`src/rtl/mem_access_pkg.sv`:
```
// Shared definitions for the data-memory access unit: size encodings,
// the FSM state type, and the sub-word merge / load-extract helpers.
package mem_access_pkg;

    localparam logic [1:0] SZ_BYTE = 2'b00;
    localparam logic [1:0] SZ_HALF = 2'b01;
    localparam logic [1:0] SZ_WORD = 2'b10;

    typedef enum logic {
        IDLE  = 1'b0,
        MERGE = 1'b1
    } state_t;

    // Replace the addressed byte/half of old_word with the low bits of wdata.
    // Word (and the reserved encoding) replaces the whole word.
    function automatic logic [31:0] lane_merge(
        input logic [31:0] old_word,
        input logic [31:0] wdata,
        input logic [1:0]  size,
        input logic [1:0]  boff
    );
        logic [31:0] w;
        w = old_word;
        if (size == SZ_BYTE) begin
            case (boff)
                2'd0:    w[7:0]   = wdata[7:0];
                2'd1:    w[15:8]  = wdata[7:0];
                2'd2:    w[23:16] = wdata[7:0];
                default: w[31:24] = wdata[7:0];
            endcase
        end else if (size == SZ_HALF) begin
            if (boff[1]) w[31:16] = wdata[15:0];
            else         w[15:0]  = wdata[15:0];
        end else begin
            w = wdata;
        end
        return w;
    endfunction

    // Pick the addressed lane out of a RAM word and sign/zero extend it.
    function automatic logic [31:0] load_extract(
        input logic [31:0] word,
        input logic [1:0]  size,
        input logic        uns,
        input logic [1:0]  boff
    );
        logic [7:0]  b;
        logic [15:0] h;
        logic [31:0] r;
        case (boff)
            2'd0:    b = word[7:0];
            2'd1:    b = word[15:8];
            2'd2:    b = word[23:16];
            default: b = word[31:24];
        endcase
        h = boff[1] ? word[31:16] : word[15:0];
        if (size == SZ_BYTE)      r = uns ? {24'b0, b} : {{24{b[7]}}, b};
        else if (size == SZ_HALF) r = uns ? {16'b0, h} : {{16{h[15]}}, h};
        else                      r = word;
        return r;
    endfunction

endpackage

```
`src/rtl/mau_lane_extract.sv`:
```
// Combinational load-lane selection with sign/zero extension.
module mau_lane_extract
    import mem_access_pkg::*;
(
    input  logic [31:0] word,
    input  logic [1:0]  size,
    input  logic        uns,
    input  logic [1:0]  boff,
    output logic [31:0] data
);

    // Lane select and extend in one step; no state.
    always_comb begin
        data = load_extract(word, size, uns, boff);
    end

endmodule

```
`src/rtl/mem_access_unit.sv`:
```
// Data-memory front end: byte address -> word index, zero-latency loads with
// lane extraction, single-cycle SW, two-cycle read-modify-write SH/SB.
// Misaligned requests are flagged, never written, and latch err_sticky.
//
// Handshake: there is no valid/ready pair; req is a one-cycle request that is
// always consumed in IDLE. stall=1 tells the pipeline to hold its MEM stage one
// extra cycle while a sub-word store completes in MERGE; anything presented on
// req/wr/addr during MERGE is ignored.
//
// Build option: define MEM_ACCESS_STATS_EN to add saturating ld_cnt/st_cnt.
module mem_access_unit
    import mem_access_pkg::*;
#(
    parameter int RAM_AW = 10,
    parameter int DW     = 32
) (
    input  logic          clk,
    input  logic          reset,
    input  logic          req,
    input  logic          wr,
    input  logic [1:0]    size,
    input  logic          uns,
    input  logic [31:0]   addr,
    input  logic [DW-1:0] wdata,
    output logic [DW-1:0] rdata,
    output logic          stall,
    output logic          misalign,
    output logic          err_sticky,
    output logic [31:0]   ram_a,
    output logic [DW-1:0] ram_wd,
    output logic          ram_we,
    input  logic [DW-1:0] ram_rd,
    output state_t        dbg_state
`ifdef MEM_ACCESS_STATS_EN
    ,
    output logic [15:0]   ld_cnt,
    output logic [15:0]   st_cnt
`endif
);

    state_t              state_q, state_d;
    logic [RAM_AW-1:0]   idx_q;
    logic [31:0]         merge_q;
    logic [RAM_AW-1:0]   addr_idx;
    logic [RAM_AW-1:0]   ram_idx;
    logic [31:0]         ext_data;
    logic                load_ok;
    logic                capture;
    logic                unused_addr_hi;

    // Upper address bits fall off the word index, so indices wrap.
    assign addr_idx       = addr[RAM_AW+1:2];
    assign unused_addr_hi = ^addr[31:RAM_AW+2];

    assign misalign = req & (((size == SZ_HALF) & addr[0]) |
                             (size[1] & (addr[1:0] != 2'b00)));

    assign ram_a     = {{(32-RAM_AW){1'b0}}, ram_idx};
    assign dbg_state = state_q;

    mau_lane_extract u_extract (
        .word (ram_rd),
        .size (size),
        .uns  (uns),
        .boff (addr[1:0]),
        .data (ext_data)
    );

    // Next state and all RAM/pipeline controls; writes and stall are gated
    // off while reset is low so nothing reaches the RAM during its clear.
    always_comb begin
        state_d = state_q;
        stall   = 1'b0;
        ram_we  = 1'b0;
        ram_idx = addr_idx;
        ram_wd  = wdata;
        load_ok = 1'b0;
        capture = 1'b0;
        case (state_q)
            IDLE: begin
                if (req && !misalign) begin
                    if (!wr) begin
                        load_ok = 1'b1;
                    end else if (size[1]) begin
                        ram_we = 1'b1;
                    end else begin
                        stall   = 1'b1;
                        capture = 1'b1;
                        state_d = MERGE;
                    end
                end
            end
            MERGE: begin
                ram_idx = idx_q;
                ram_wd  = merge_q;
                ram_we  = 1'b1;
                state_d = IDLE;
            end
            default: state_d = IDLE;
        endcase
        if (!reset) begin
            stall  = 1'b0;
            ram_we = 1'b0;
        end
    end

    assign rdata = load_ok ? ext_data : '0;

    // State, held RMW index/word, and the sticky misalignment flag.
    always_ff @(posedge clk or negedge reset) begin
        if (!reset) begin
            state_q    <= IDLE;
            idx_q      <= '0;
            merge_q    <= '0;
            err_sticky <= 1'b0;
        end else begin
            state_q    <= state_d;
            err_sticky <= err_sticky | misalign;
            if (capture) begin
                idx_q   <= addr_idx;
                merge_q <= lane_merge(ram_rd, wdata, size, addr[1:0]);
            end
        end
    end

`ifdef MEM_ACCESS_STATS_EN
    logic st_evt;
    assign st_evt = ram_we;

    // Saturating counters of accepted aligned loads and completed stores.
    always_ff @(posedge clk or negedge reset) begin
        if (!reset) begin
            ld_cnt <= '0;
            st_cnt <= '0;
        end else begin
            if (load_ok && (ld_cnt != 16'hFFFF)) ld_cnt <= ld_cnt + 16'd1;
            if (st_evt  && (st_cnt != 16'hFFFF)) st_cnt <= st_cnt + 16'd1;
        end
    end
`endif

endmodule

```
`config.mk`:
```
export PLATFORM = asap7
export DESIGN_NAME = mem_access_unit
export DESIGN_NICKNAME = d
export VERILOG_FILES = /design/src/rtl/mem_access_pkg.sv /design/src/rtl/mau_lane_extract.sv /design/src/rtl/mem_access_unit.sv
export SDC_FILE = /design/constraint.sdc
export NUM_CORES = 1
export LEC_CHECK = 0
export ABC_AREA = 1
export BUFFER_PORTS_ARGS = -buffer_cell BUFx2_ASAP7_75t_R
export CAP_MARGIN = 40
export CORE_MARGIN = 1
export CORE_UTILIZATION = 58
export CORNER = BC
export DETAILED_ROUTE_END_ITERATION = 7
export MAX_ROUTING_LAYER = M5
export PLACE_DENSITY = 0.89
export SKIP_LAST_GASP = 1
export SLEW_MARGIN = 30
export SYNTH_ARGS = -nofsm -noshare
export SYNTH_HDL_FRONTEND = slang
export SYNTH_SLANG_ARGS = --single-unit
```
`constraint.sdc`:
```
# times in ps, capacitances in fF
create_clock -name clk -period 360 [get_ports clk]
set_input_delay 18 -clock clk [delete_from_list [all_inputs] [get_ports clk]]
set_output_delay 18 -clock clk [all_outputs]
set_load 2 [all_outputs]
```
Yosys cells after proc, flatten, opt, wreduce, memory -nomap -nowiden --
Index checks and enable logic that the tools add are counted.
Cells by class: eq/ne operators 3, muxes and demuxes 31, bitwise operators 6, reduce and logical (&&, ||, !) cells 6
Operators by type and width (count):
- two-way mux 32 bit | 8
- two-way mux 16 bit | 3
- two-way mux 8 bit | 4
- case mux 8 bit (3 select lines) | 1
- two-way mux 1 bit | 12
- two-way mux 10 bit | 1
- equality test 2 x 1 -> 1 bit, second input constant | 2
- zero test 2 bit | 2
- case mux 1 bit (2 select lines) | 2
- bitwise AND 1 bit | 3
- OR reduction 3 bit | 1
- equality test 2 bit, second input constant | 1
- OR 1 bit | 2
- nonzero test 2 bit | 1
- logical AND 1 bit | 1
- zero test 1 bit | 1
- NOT 1 bit | 1
Word-level totals: bits in registers 44, bits of input ports 103, word-level logic and storage cells 50

Longest topological paths before layout --
Gate-level depths: netlist (run 1).
word-level depth 9, depth in mapped cells 8, mapped depth without buffers 6

By module --
Synthesis (run 1) repeated with hierarchy kept, for this count alone.
Unflattened totals: cell total of the unflattened synthesis 807, area, all modules 90.425 µm²
Modules (own cells, without submodules):
- mem_access_unit | times used 1, cells an instance 611, area each 71.559 µm², sequential area each 16.680 µm²
- mau_lane_extract | times used 1, cells an instance 196, area each 18.867 µm², sequential area each 0.000 µm²

Worst setup path after synthesis (run 1) --
Ideal clock, no wire load.
kind register -> register, from register state_q (netlist: dbg_state), to register merge_q[16], arrival 160.1 ps, required time 344.7 ps, path slack 184.6 ps, cell stages (with the launch flop) 7, buffers on the path 1, period minus slack after synthesis 175.4 ps, cells stage by stage DFFASRHQNx1 INVx1 OR3x1 NOR2x1 BUFx3 INVx2 OAI21x1
Between the ends: cells in the longest elaborated chain, start to end 1
RTL lines:
- start: declaration | line mem_access_unit.sv:41 | state_t state_q, state_d;
- start signal: assignment | line mem_access_unit.sv:117 | state_q <= state_d;
- two-way mux 1 bit | line mem_access_unit.sv:79 | case (state_q)
- end signal: assignment | line mem_access_unit.sv:121 | merge_q <= lane_merge(ram_rd, wdata, size, addr[1:0]);
- end: declaration | line mem_access_unit.sv:43 | logic [31:0] merge_q;
Every way passes these cells. A chain may end at the register's enable or synchronous reset.

Worst setup path in the final report (run 1) --
from input port size[1], to output port rdata[3]
Between the ends: cells in the longest elaborated chain, start to end 9
RTL lines:
- start: declaration | line mem_access_unit.sv:21 | input logic [1:0] size,
- equality test 2 x 1 -> 1 bit | line mem_access_pkg.sv:58, mem_access_unit.sv:55
- bitwise AND 1 bit | line mem_access_unit.sv:55 | assign misalign = req & (((size == SZ_HALF) & addr[0]) |
- OR 1 bit | line mem_access_unit.sv:55
- bitwise AND 1 bit | line mem_access_unit.sv:55
- zero test 1 bit | line mem_access_unit.sv:81 | if (req && !misalign) begin
- logical AND 1 bit | line mem_access_unit.sv:81
- two-way mux 1 bit | line mem_access_unit.sv:81
- two-way mux 1 bit | line mem_access_unit.sv:79
- two-way mux 32 bit * | line mem_access_unit.sv:107 | assign rdata = load_ok ? ext_data : '0;
- end: declaration | line mem_access_unit.sv:25 | output logic [DW-1:0] rdata,
Every way passes the cells marked *; elsewhere a longest branch is shown, timed or not.

==> results of run 1 <==
==> final cells by class <==
| cell class | count | area [µm²] | area share (%) |
|---|---|---|---|
| tie cells | 66 | 2.89 | 3.07 |
| flip-flops and latches | 44 | 16.7 | 17.7 |
| well taps | 86 | 2.51 | 2.66 |
| repair buffers | 200 | 15.1 | 16.0 |
| clock inverters | 3 | 0.262 | 0.279 |
| inverters | 48 | 2.16 | 2.29 |
| multi-input cells | 513 | 54.1 | 57.4 |
| clock buffers | 5 | 0.510 | 0.542 |
==> worst max-delay path, cell delays in order <==
cell	delay, ps
BUFx2	33
INVx1	27
NAND2x2	43
NOR2x2	59
NAND2x1	20
AO21x1	17
AOI21x1	8
BUFx2	20
==> power breakdown <==
group	internal [mW]	leakage, nW	switching [mW]	total (mW)
registers	0.227	5.28	0.0359	0.263
logic	0.152	42.5	0.196	0.348
clock network	0.0391	0.576	0.0676	0.107
total	0.418	48.4	0.299	0.718
==> layer usage <==
layer,global-route usage [%],wire (µm),vias to the layer above
M7,-,0,-
M6,-,0,0
M5,3.18,81,0
M4,5.03,348,100
M3,24.6,938,672
M2,31.1,684,3641
M1,-,-,2619
==> worst paths after layout <==
kind | startpoint | endpoint | slack (ps) | cells after the start
hold reg to reg | merge_q[17]$_DFFE_PN0P_ | merge_q[17]$_DFFE_PN0P_ | 40 | 1
max in group asynchronous | reset | merge_q[29]$_DFFE_PN0P_ | 327 | 1
setup reg to reg | dbg_state$_DFF_PN0_ | merge_q[20]$_DFFE_PN0P_ | 121 | 6
hold / removal | reset | idx_q[8]$_DFFE_PN0P_ | -3 | 1
min in group clk | req | err_sticky$_DFF_PN0_ | 0.2 | 3
setup / recovery | size[1] | rdata[3] | 72 | 8
==> flip-flops by register name (all words and copies together), names as in the netlist <==
register    flops
err_sticky      1
idx_q          10
dbg_state       1
merge_q        32
==> cell families (layout without fill, tap and decap cells) <==
group | Yosys count | after routing | synth area share, %
other | 2 | 66 | 0.109
and+or+nand+nor | 210 | 210 | 24.8
buffers and inverters | 141 | 256 | 12.2
xor gates and xnor gates | 1 | 1 | 0.199
DFF | 44 | 44 | 20.7
AOI/OAI and AO/OA | 302 | 302 | 42.0
==> what timing repair did <==
item,CTS,global route
hold buffers,23,0
resized for setup,0,0
hold endpoints to repair,13,0
==> metrics by stage <==
stage	power (mW)	cells	setup slack, ps	utilization [%]	area [µm²]
2_1_floorplan	0.540	764	185	-	83.4
3_3_place_gp	0.601	933	82.0	67.3	91.6
3_5_place_dp	0.607	934	81.3	67.4	91.7
4_1_cts	0.715	965	85.1	69.2	94.2
5_1_grt	0.740	965	69.3	69.2	94.2
6_report	0.718	965	72.1	69.2	94.2
==> cells in the mapped netlist (all sizes together) <==
| master | number | share of area [%] |
|---|---|---|
| DFFASRHQN | 44 | 21 |
| AND3 | 4 | 0.43 |
| OR2 | 8 | 0.87 |
| NAND3 | 16 | 3.2 |
| AND2 | 19 | 2.1 |
| AOI211 | 9 | 2.0 |
| AOI21 | 74 | 11 |
| AO21 | 88 | 9.6 |
| XOR2 | 1 | 0.20 |
| OAI21 | 65 | 9.4 |
| OA21 | 28 | 3.5 |
| AO22 | 1 | 0.16 |
| OR3 | 2 | 0.22 |
| NAND2 | 78 | 8.6 |
| BUF | 93 | 9.5 |
| NOR2 | 81 | 9.0 |
| INV | 48 | 2.7 |
| NOR3 | 2 | 0.40 |
| TIEHI | 1 | 0.054 |
| TIELO | 1 | 0.054 |
| AOI22 | 37 | 6.7 |
==> flow_metrics.env, run 1 <==
export IMPL_worst_pin_slew_ps=160
export IMPL_hp_class="in -> async"
export IMPL_cts_root_buf="BUFx4"
export IMPL_fmax_mhz=3470
export IMPL_antenna_left=0
export IMPL_fin_crit_sh_pct=80.0
export IMPL_htree_levels=2
export IMPL_rsz0062_at_grt="no"
export IMPL_min_period_ps=288
export IMPL_core_area_um2=136
export IMPL_fill_cells=737
export IMPL_outcome="complete, but fails checks"
export IMPL_setup_tns_final_ps=0
export IMPL_rows=43
export IMPL_path_class="in -> out"
export IMPL_ioPinCount=204
export IMPL_dpl_hpwl_um=1560
export IMPL_slew_violations=0
export IMPL_cts_made_buffers=5
export IMPL_arrival_ps=270
export IMPL_syn_inst=700
export IMPL_max_slew_margin_pct=50.1
export IMPL_synth_area_um2=80.6
export IMPL_grt_ovfl_total=0
export IMPL_grt_pass1_vias=6482
export IMPL_crit_required_ps=342
export IMPL_cts_setup_buffers=0
export IMPL_dieArea_um2=190
export IMPL_clock_sinks=44
export IMPL_cts_tree="built"
export IMPL_p_per_area_mw_per_mm2=7620
export IMPL_wl_per_cell_um=2.13
export IMPL_die_y_um=13.8
export IMPL_synth_yosys_warnings=1
export IMPL_syn_area_per_cell_um2=0.115
export IMPL_grt_use_total_pct=17.0
export IMPL_cp_end_kind="primary output"
export IMPL_yosysSeqAreaShare_pct=20.7
export IMPL_diodes=0
export IMPL_initial_core_util_pct=59.2
export IMPL_globalplace_congestion=0.630
export IMPL_area_growth_pct=16.8
export IMPL_grt_pass1_wl_um=3250
export IMPL_drt_iter0_markers=131
export IMPL_timing_hold_ws_ps=-2.78
export IMPL_wirelength_um=2050
export IMPL_worstPathMaxFanout=25
export IMPL_layout_nets=981
export IMPL_final_cell_mix="184 x BUFx2, 88 x AO21x1, 77 x NOR2x1, 76 x NAND2x1, 74 x AOI21x1"
export IMPL_clock_path_buffers=2
export IMPL_dieWidth_um=13.8
export IMPL_cp_start_kind="input pin"
export IMPL_cap_violations=0
export IMPL_drive_gt1_share_pct=31.2
export IMPL_dr_total_vias=7032
export IMPL_dr_pass1_iters=4
export IMPL_setup_viol=0
export IMPL_p_leak_nw=48.4
export IMPL_final_common_cell="BUFx2"
export IMPL_grt_max_degree=85
export IMPL_yosysUniqueCellTypes=27
export IMPL_ys_ff_latch=44
export IMPL_hold_viol_final=2
export IMPL_violations="negative hold slack"
export IMPL_finClkSkew_ps=2.22
export IMPL_avgViaCountPerCell=7.29
export IMPL_io_buffers=161
export IMPL_path_clk_slew_ps=21
export IMPL_peakVddDrop_uv=2670
export IMPL_insertion_delay_ps=43
export IMPL_drc_errors=0
(Power assumes the default switching activity.)
==> inputs of run 2 (changes only) <==
--- a/config.mk
+++ b/config.mk
@@ -9,11 +9,11 @@
 export BUFFER_PORTS_ARGS = -buffer_cell BUFx2_ASAP7_75t_R
 export CAP_MARGIN = 40
 export CORE_MARGIN = 1
-export CORE_UTILIZATION = 58
+export CORE_UTILIZATION = 48
 export CORNER = BC
 export DETAILED_ROUTE_END_ITERATION = 7
 export MAX_ROUTING_LAYER = M5
-export PLACE_DENSITY = 0.89
+export PLACE_DENSITY = 0.79
 export SKIP_LAST_GASP = 1
 export SLEW_MARGIN = 30
 export SYNTH_ARGS = -nofsm -noshare
==> constraint.sdc (replaced) <==
# times in ps, capacitances in fF
create_clock -name clk -period 247 [get_ports clk]
set_input_delay 12.35 -clock clk [delete_from_list [all_inputs] [get_ports clk]]
set_output_delay 12.35 -clock clk [all_outputs]
set_load 2 [all_outputs]
==> flow_metrics.env, run 2 (same netlist as run 1, synthesis figures left out) <==
export IMPL_setup_tns_final_ps=0
export IMPL_cts_root_buf="BUFx4"
export IMPL_cp_end_kind="primary output"
export IMPL_dieArea_um2=224
export IMPL_min_period_ps=233
export IMPL_r2r_end="merge_q[20]$_DFFE_PN0P_"
export IMPL_grt_pass1_wl_um=3320
export IMPL_cap_violations=0
export IMPL_wl_m4_um=280
export IMPL_ioPinCount=204
export IMPL_core_area_um2=164
export IMPL_fin_crit_sh_pct=94.5
export IMPL_htree_levels=2
export IMPL_fmax_mhz=4280
export IMPL_layout_nets=1015
export IMPL_clock_sinks=44
export IMPL_grt_ovfl_total=0
export IMPL_globalplace_congestion=0.665
export IMPL_grt_use_total_pct=14.8
export IMPL_rsz0062_at_grt="no"
export IMPL_globalRoutem2Util_pct=27.7
export IMPL_fill_cells=933
export IMPL_drt_iter0_markers=142
export IMPL_use_m3_pct=21.8
export IMPL_initial_core_util_pct=49.2
export IMPL_grtUsagem4_pct=2.64
export IMPL_slew_violations=0
export IMPL_cp_start_kind="register"
export IMPL_path_class="reg -> out"
export IMPL_drc_errors=0
export IMPL_rows=47
export IMPL_final_core_util_pct=59.6
export IMPL_grt_max_degree=85
export IMPL_hp_class="in -> async"
export IMPL_grt_pass1_vias=6435
export IMPL_max_slew_margin_pct=58.0
export IMPL_area_growth_pct=21.1
export IMPL_path_clk_slew_ps=21
export IMPL_p_leak_nw=51.0
export IMPL_p_sw_mw=0.435
export IMPL_die_y_um=15.0
export IMPL_worstPathMaxFanout=31
export IMPL_wirelength_um=2120
export IMPL_finClkSkew_ps=3.28
export IMPL_regToRegStartpoint="dbg_state$_DFF_PN0_"
export IMPL_p_per_area_mw_per_mm2=11300
export IMPL_diodes=0
export IMPL_drive_gt1_share_pct=33.7
export IMPL_peakVddDrop_uv=3990
export IMPL_comb_power_share_pct=47.1
export IMPL_avgViaCountPerCell=7.11
export IMPL_registers_top_by_ff_count="merge_q"
export IMPL_final_common_cell="BUFx2"
export IMPL_p_seq_share_pct=34.7
export IMPL_rr_worst_depth=6
export IMPL_crit_required_ps=235
export IMPL_worst_pin_slew_ps=134
export IMPL_largest_reg_flops=32
export IMPL_arrival_ps=221
export IMPL_routedLengthm2_um=759
export IMPL_setup_viol=0
export IMPL_wl_per_cell_um=2.10
export IMPL_wl_m3_um=978
export IMPL_outcome="complete, but fails checks"
export IMPL_io_buffers=161
export IMPL_reg2reg_slack_ps=57
export IMPL_dr_total_vias=7157
export IMPL_switching_share_pct=39.4
export IMPL_timing_hold_ws_ps=-2.13
export IMPL_insertion_delay_ps=44
export IMPL_cts_resized=0
export IMPL_dpl_hpwl_um=1640
export IMPL_reg_top3="merge_q (32), idx_q (10)"
export IMPL_dieWidth_um=15.0
export IMPL_clock_path_buffers=2
export IMPL_hold_viol_final=9
export IMPL_final_cell_mix="208 x BUFx2, 88 x AO21x1, 77 x NOR2x1, 76 x NAND2x1, 74 x AOI21x1"
export IMPL_p_int_mw=0.667
export IMPL_cts_made_buffers=5
export IMPL_dr_pass1_iters=6
export IMPL_violations="negative hold slack"
export IMPL_busiest_layer="M2"
export IMPL_cts_tree="built"
export IMPL_antenna_left=0
export IMPL_p_clk_share_pct=18.2
## run 2: cell count changes in the layout (fill, tap and decap cells not counted)
| cell | delta |
|---|---|
| BUFx2 | +24 |
| INVx4 | -1 |
| BUFx6f | +4 |
| BUFx12 | +2 |
| BUFx3 | +6 |
| INVx3 | -1 |
## run 2: area by class of cell
class / instances / area [µm²] / share of cell area (%)
multi-input cells: 513 / 54.1 / 55.4
repair buffers: 234 / 18.0 / 18.4
flip-flops and latches: 44 / 16.7 / 17.1
tie cells: 66 / 2.89 / 2.96
well taps: 94 / 2.74 / 2.81
inverters: 48 / 2.16 / 2.21
clock buffers: 7 / 0.977 / 1.00
clock inverters: 1 / 0.102 / 0.105
## run 2: how the worst max path moves through the flow
stage | slack (ps) | startpoint | to
CTS | 19 | dbg_state$_DFF_PN0_ | stall
global route | 9 | dbg_state$_DFF_PN0_ | stall
floorplan | 72 | dbg_state$_DFF_PN0_ | merge_q[16]$_DFFE_PN0P_
global placement | 40 | addr[1] | rdata[0]
detailed placement | 39 | addr[1] | rdata[0]
finish | 14 | dbg_state$_DFF_PN0_ | stall
## run 2: through the flow
stage	std cells	total power, mW	instance area (µm²)	setup slack [ps]
after floorplan	764	0.787	83.4	71.6
after global placement	950	0.882	92.8	40.2
after detailed placement	952	0.889	93.1	38.7
after CTS	1007	1.10	97.6	18.6
after global routing	1007	1.14	97.6	9.04
final	1007	1.10	97.6	13.5
## run 2: routing by layer
layer / share of wire [%] / vias to the layer above
M6: 0 / 0
M4: 13 / 103
M2: 36 / 3772
M1: - / 2687
M3: 46 / 595
M7: 0 / -
M5: 4.6 / 0
## run 2: critical path, cell delays in order, from the launching register on
cell and delay (ps):
DFFASRHQNx1 48, INVx1 16, OR3x1 29, NOR2x2 12, BUFx6f 24, AND2x2 20
BUFx2 15
## run 2: repair_timing
action / in CTS / in global routing
hold endpoints to repair: 47 / 0
setup buffers: 0 / 0
hold buffers: 47 / 0
## run 2: power by group through the flow
stage               Clock [mW]  Combinational (mW)  Sequential [mW]
floorplan                    0               0.403            0.384
global placement             0               0.494            0.388
detailed placement           0               0.499            0.390
CTS                      0.201               0.517            0.382
global route             0.209               0.543            0.385
finish                   0.200               0.520            0.382
==> inputs of run 3 (changes only) <==
--- a/config.mk
+++ b/config.mk
@@ -9,11 +9,11 @@
 export BUFFER_PORTS_ARGS = -buffer_cell BUFx2_ASAP7_75t_R
 export CAP_MARGIN = 40
 export CORE_MARGIN = 1
-export CORE_UTILIZATION = 48
+export CORE_UTILIZATION = 54
 export CORNER = BC
 export DETAILED_ROUTE_END_ITERATION = 7
 export MAX_ROUTING_LAYER = M5
-export PLACE_DENSITY = 0.79
+export PLACE_DENSITY = 0.84
 export SKIP_LAST_GASP = 1
 export SLEW_MARGIN = 30
 export SYNTH_ARGS = -nofsm -noshare
==> constraint.sdc (replaced) <==
# times in ps, capacitances in fF
create_clock -name clk -period 260 [get_ports clk]
set_input_delay 13 -clock clk [delete_from_list [all_inputs] [get_ports clk]]
set_output_delay 13 -clock clk [all_outputs]
set_load 2 [all_outputs]
==> flow_metrics.env, run 3 (same netlist as run 1, synthesis figures left out) <==
export IMPL_final_common_cell="BUFx2"
export IMPL_area_growth_pct=19.9
export IMPL_p_clk_share_pct=14.6
export IMPL_peakVddDrop_uv=3030
export IMPL_dieWidth_um=14.2
export IMPL_dr_total_vias=7077
export IMPL_switching_share_pct=41.3
export IMPL_hold_viol_final=0
export IMPL_avgViaCountPerCell=7.08
export IMPL_crit_chain="BUFx2 > NOR2x1 > BUFx3 > NAND2x2 > AOI21x1 > BUFx2"
export IMPL_place_ws_ps=32.6
export IMPL_p_sw_mw=0.412
export IMPL_grt_use_total_pct=16.1
export IMPL_finClkSkew_ps=1.65
export IMPL_drt_iter0_markers=116
export IMPL_p_int_mw=0.586
export IMPL_dieArea_um2=202
export IMPL_fmax_mhz=4130
export IMPL_cts_tree="built"
export IMPL_dr_pass1_iters=4
export IMPL_wl_per_cell_um=2.03
export IMPL_reg_top3="merge_q (32), idx_q (10)"
export IMPL_cts_root_buf="BUFx4"
export IMPL_critPathBufInv=3
export IMPL_cts_made_buffers=5
export IMPL_io_buffers=161
export IMPL_layout_setup_ws_ps=17.9
export IMPL_grt_pass1_vias=6336
export IMPL_grt_pass1_wl_um=3200
export IMPL_arrival_ps=229
export IMPL_setup_tns_final_ps=0
export IMPL_outcome="finished clean"
export IMPL_grt_ovfl_total=0
export IMPL_p_leak_nw=49.9
export IMPL_critPathTopFamily="simple AND/OR/NAND/NOR gates"
export IMPL_layout_nets=1013
export IMPL_place_inst=941
export IMPL_cap_violations=0
export IMPL_wirelength_um=2030
export IMPL_ioPinCount=204
export IMPL_core_area_um2=144
export IMPL_path_class="in -> out"
export IMPL_clock_sinks=44
export IMPL_comb_power_share_pct=49.1
export IMPL_crit_required_ps=247
export IMPL_die_y_um=14.2
export IMPL_p_per_area_mw_per_mm2=10300
export IMPL_critPathMaxStageDelay_ps=75
export IMPL_drive_gt1_share_pct=33.6
export IMPL_largest_reg_flops=32
export IMPL_rows=44
export IMPL_insertion_delay_ps=43
export IMPL_registers_top_by_ff_count="merge_q"
export IMPL_cp_end_kind="primary output"
export IMPL_clock_path_buffers=2
export IMPL_cp_start_kind="input pin"
export IMPL_antenna_left=0
export IMPL_dpl_hpwl_um=1580
export IMPL_diodes=0
export IMPL_worst_pin_slew_ps=125
export IMPL_fin_crit_sh_pct=93.1
export IMPL_slew_violations=0
export IMPL_setup_viol=0
export IMPL_cpMostUsedCell="BUFx2"
export IMPL_max_slew_margin_pct=60.8
export IMPL_drc_errors=0
export IMPL_initial_core_util_pct=55.8
export IMPL_path_clk_slew_ps=21
export IMPL_final_cell_mix="211 x BUFx2, 88 x AO21x1, 77 x NOR2x1, 76 x NAND2x1, 74 x AOI21x1"
export IMPL_rsz0062_at_grt="no"
export IMPL_cts_setup_buffers=0
export IMPL_grt_max_degree=85
export IMPL_min_period_ps=242
export IMPL_fin_cells=999
export IMPL_p_seq_share_pct=36.2
export IMPL_htree_levels=2
export IMPL_globalplace_congestion=0.648
export IMPL_final_core_util_pct=66.9
export IMPL_hp_class="in -> reg"
export IMPL_cp_slowest_cell="NAND2x2"
export IMPL_cts_resized=0
export IMPL_worstPathMaxFanout=37
run 3: changes by cell type in the layout (fill, tap and decap cells not counted), sizes merged:
cell and delta:
BUF -4, INV +2
run 3: power groups by stage:
| stage | Combinational (mW) | Sequential [mW] | Clock (mW) |
|---|---|---|---|
| 6_report | 0.491 | 0.362 | 0.146 |
| 5_1_grt | 0.512 | 0.365 | 0.155 |
| 4_1_cts | 0.487 | 0.362 | 0.149 |
| 3_5_place_dp | 0.469 | 0.369 | 0 |
| 3_3_place_gp | 0.466 | 0.368 | 0 |
| 2_1_floorplan | 0.383 | 0.364 | 0 |
run 3: path summary, 6_finish.rpt:
path | start | to | slack (ps) | cells after the start
max | size[1] | rdata[8] | 18 | 6
min reg2reg | merge_q[19]$_DFFE_PN0P_ | merge_q[19]$_DFFE_PN0P_ | 39 | 1
min | ram_rd[5] | merge_q[5]$_DFFE_PN0P_ | 0.7 | 5
min in group asynchronous | reset | idx_q[6]$_DFFE_PN0P_ | 11 | 4
max reg2reg | dbg_state$_DFF_PN0_ | merge_q[31]$_DFFE_PN0P_ | 63 | 6
max in group asynchronous | reset | merge_q[23]$_DFFE_PN0P_ | 224 | 4
run 3: what timing repair did:
action                                 4_1_cts  5_1_grt
endpoints found under the hold margin       51        0
setup endpoints to repair                    0        0
hold buffers                                50        0
run 3: cell type report:
type                    count  area [µm²]
clock buffers               5       0.510
clock inverters             3       0.262
fillers                   779        47.7
inverters                  48        2.16
multi-input cells         513        54.1
flip-flops and latches     44        16.7
well taps                  88        2.57
tie cells                  66        2.89
repair buffers            232        17.5
run 3: per-stage QoR:
step                cell area (µm²)  hold WS (ps)  total power [mW]
finish                         96.6         0.707             0.998
global route                   96.6         0.475              1.03
CTS                            96.6        0.0988             0.998
detailed placement             92.2          19.6             0.839
global placement               92.1          19.5             0.834
floorplan                      83.4         -3.90             0.747
run 3: per-layer routing:
metal,routed length (µm),vias up,global-route usage (%)
M7,0,-,-
M6,0,0,-
M5,71,0,2.82
M4,342,77,4.43
M3,893,656,22.4
M2,724,3661,30.9
M1,-,2683,-
run 3: worst min-delay path, delay by kind of cell:
kind,cells,cell delay [ps]
AND/OR/NAND/NOR,2,18
AO/OA/AOI/OAI,2,12
buffers and inverters,1,16
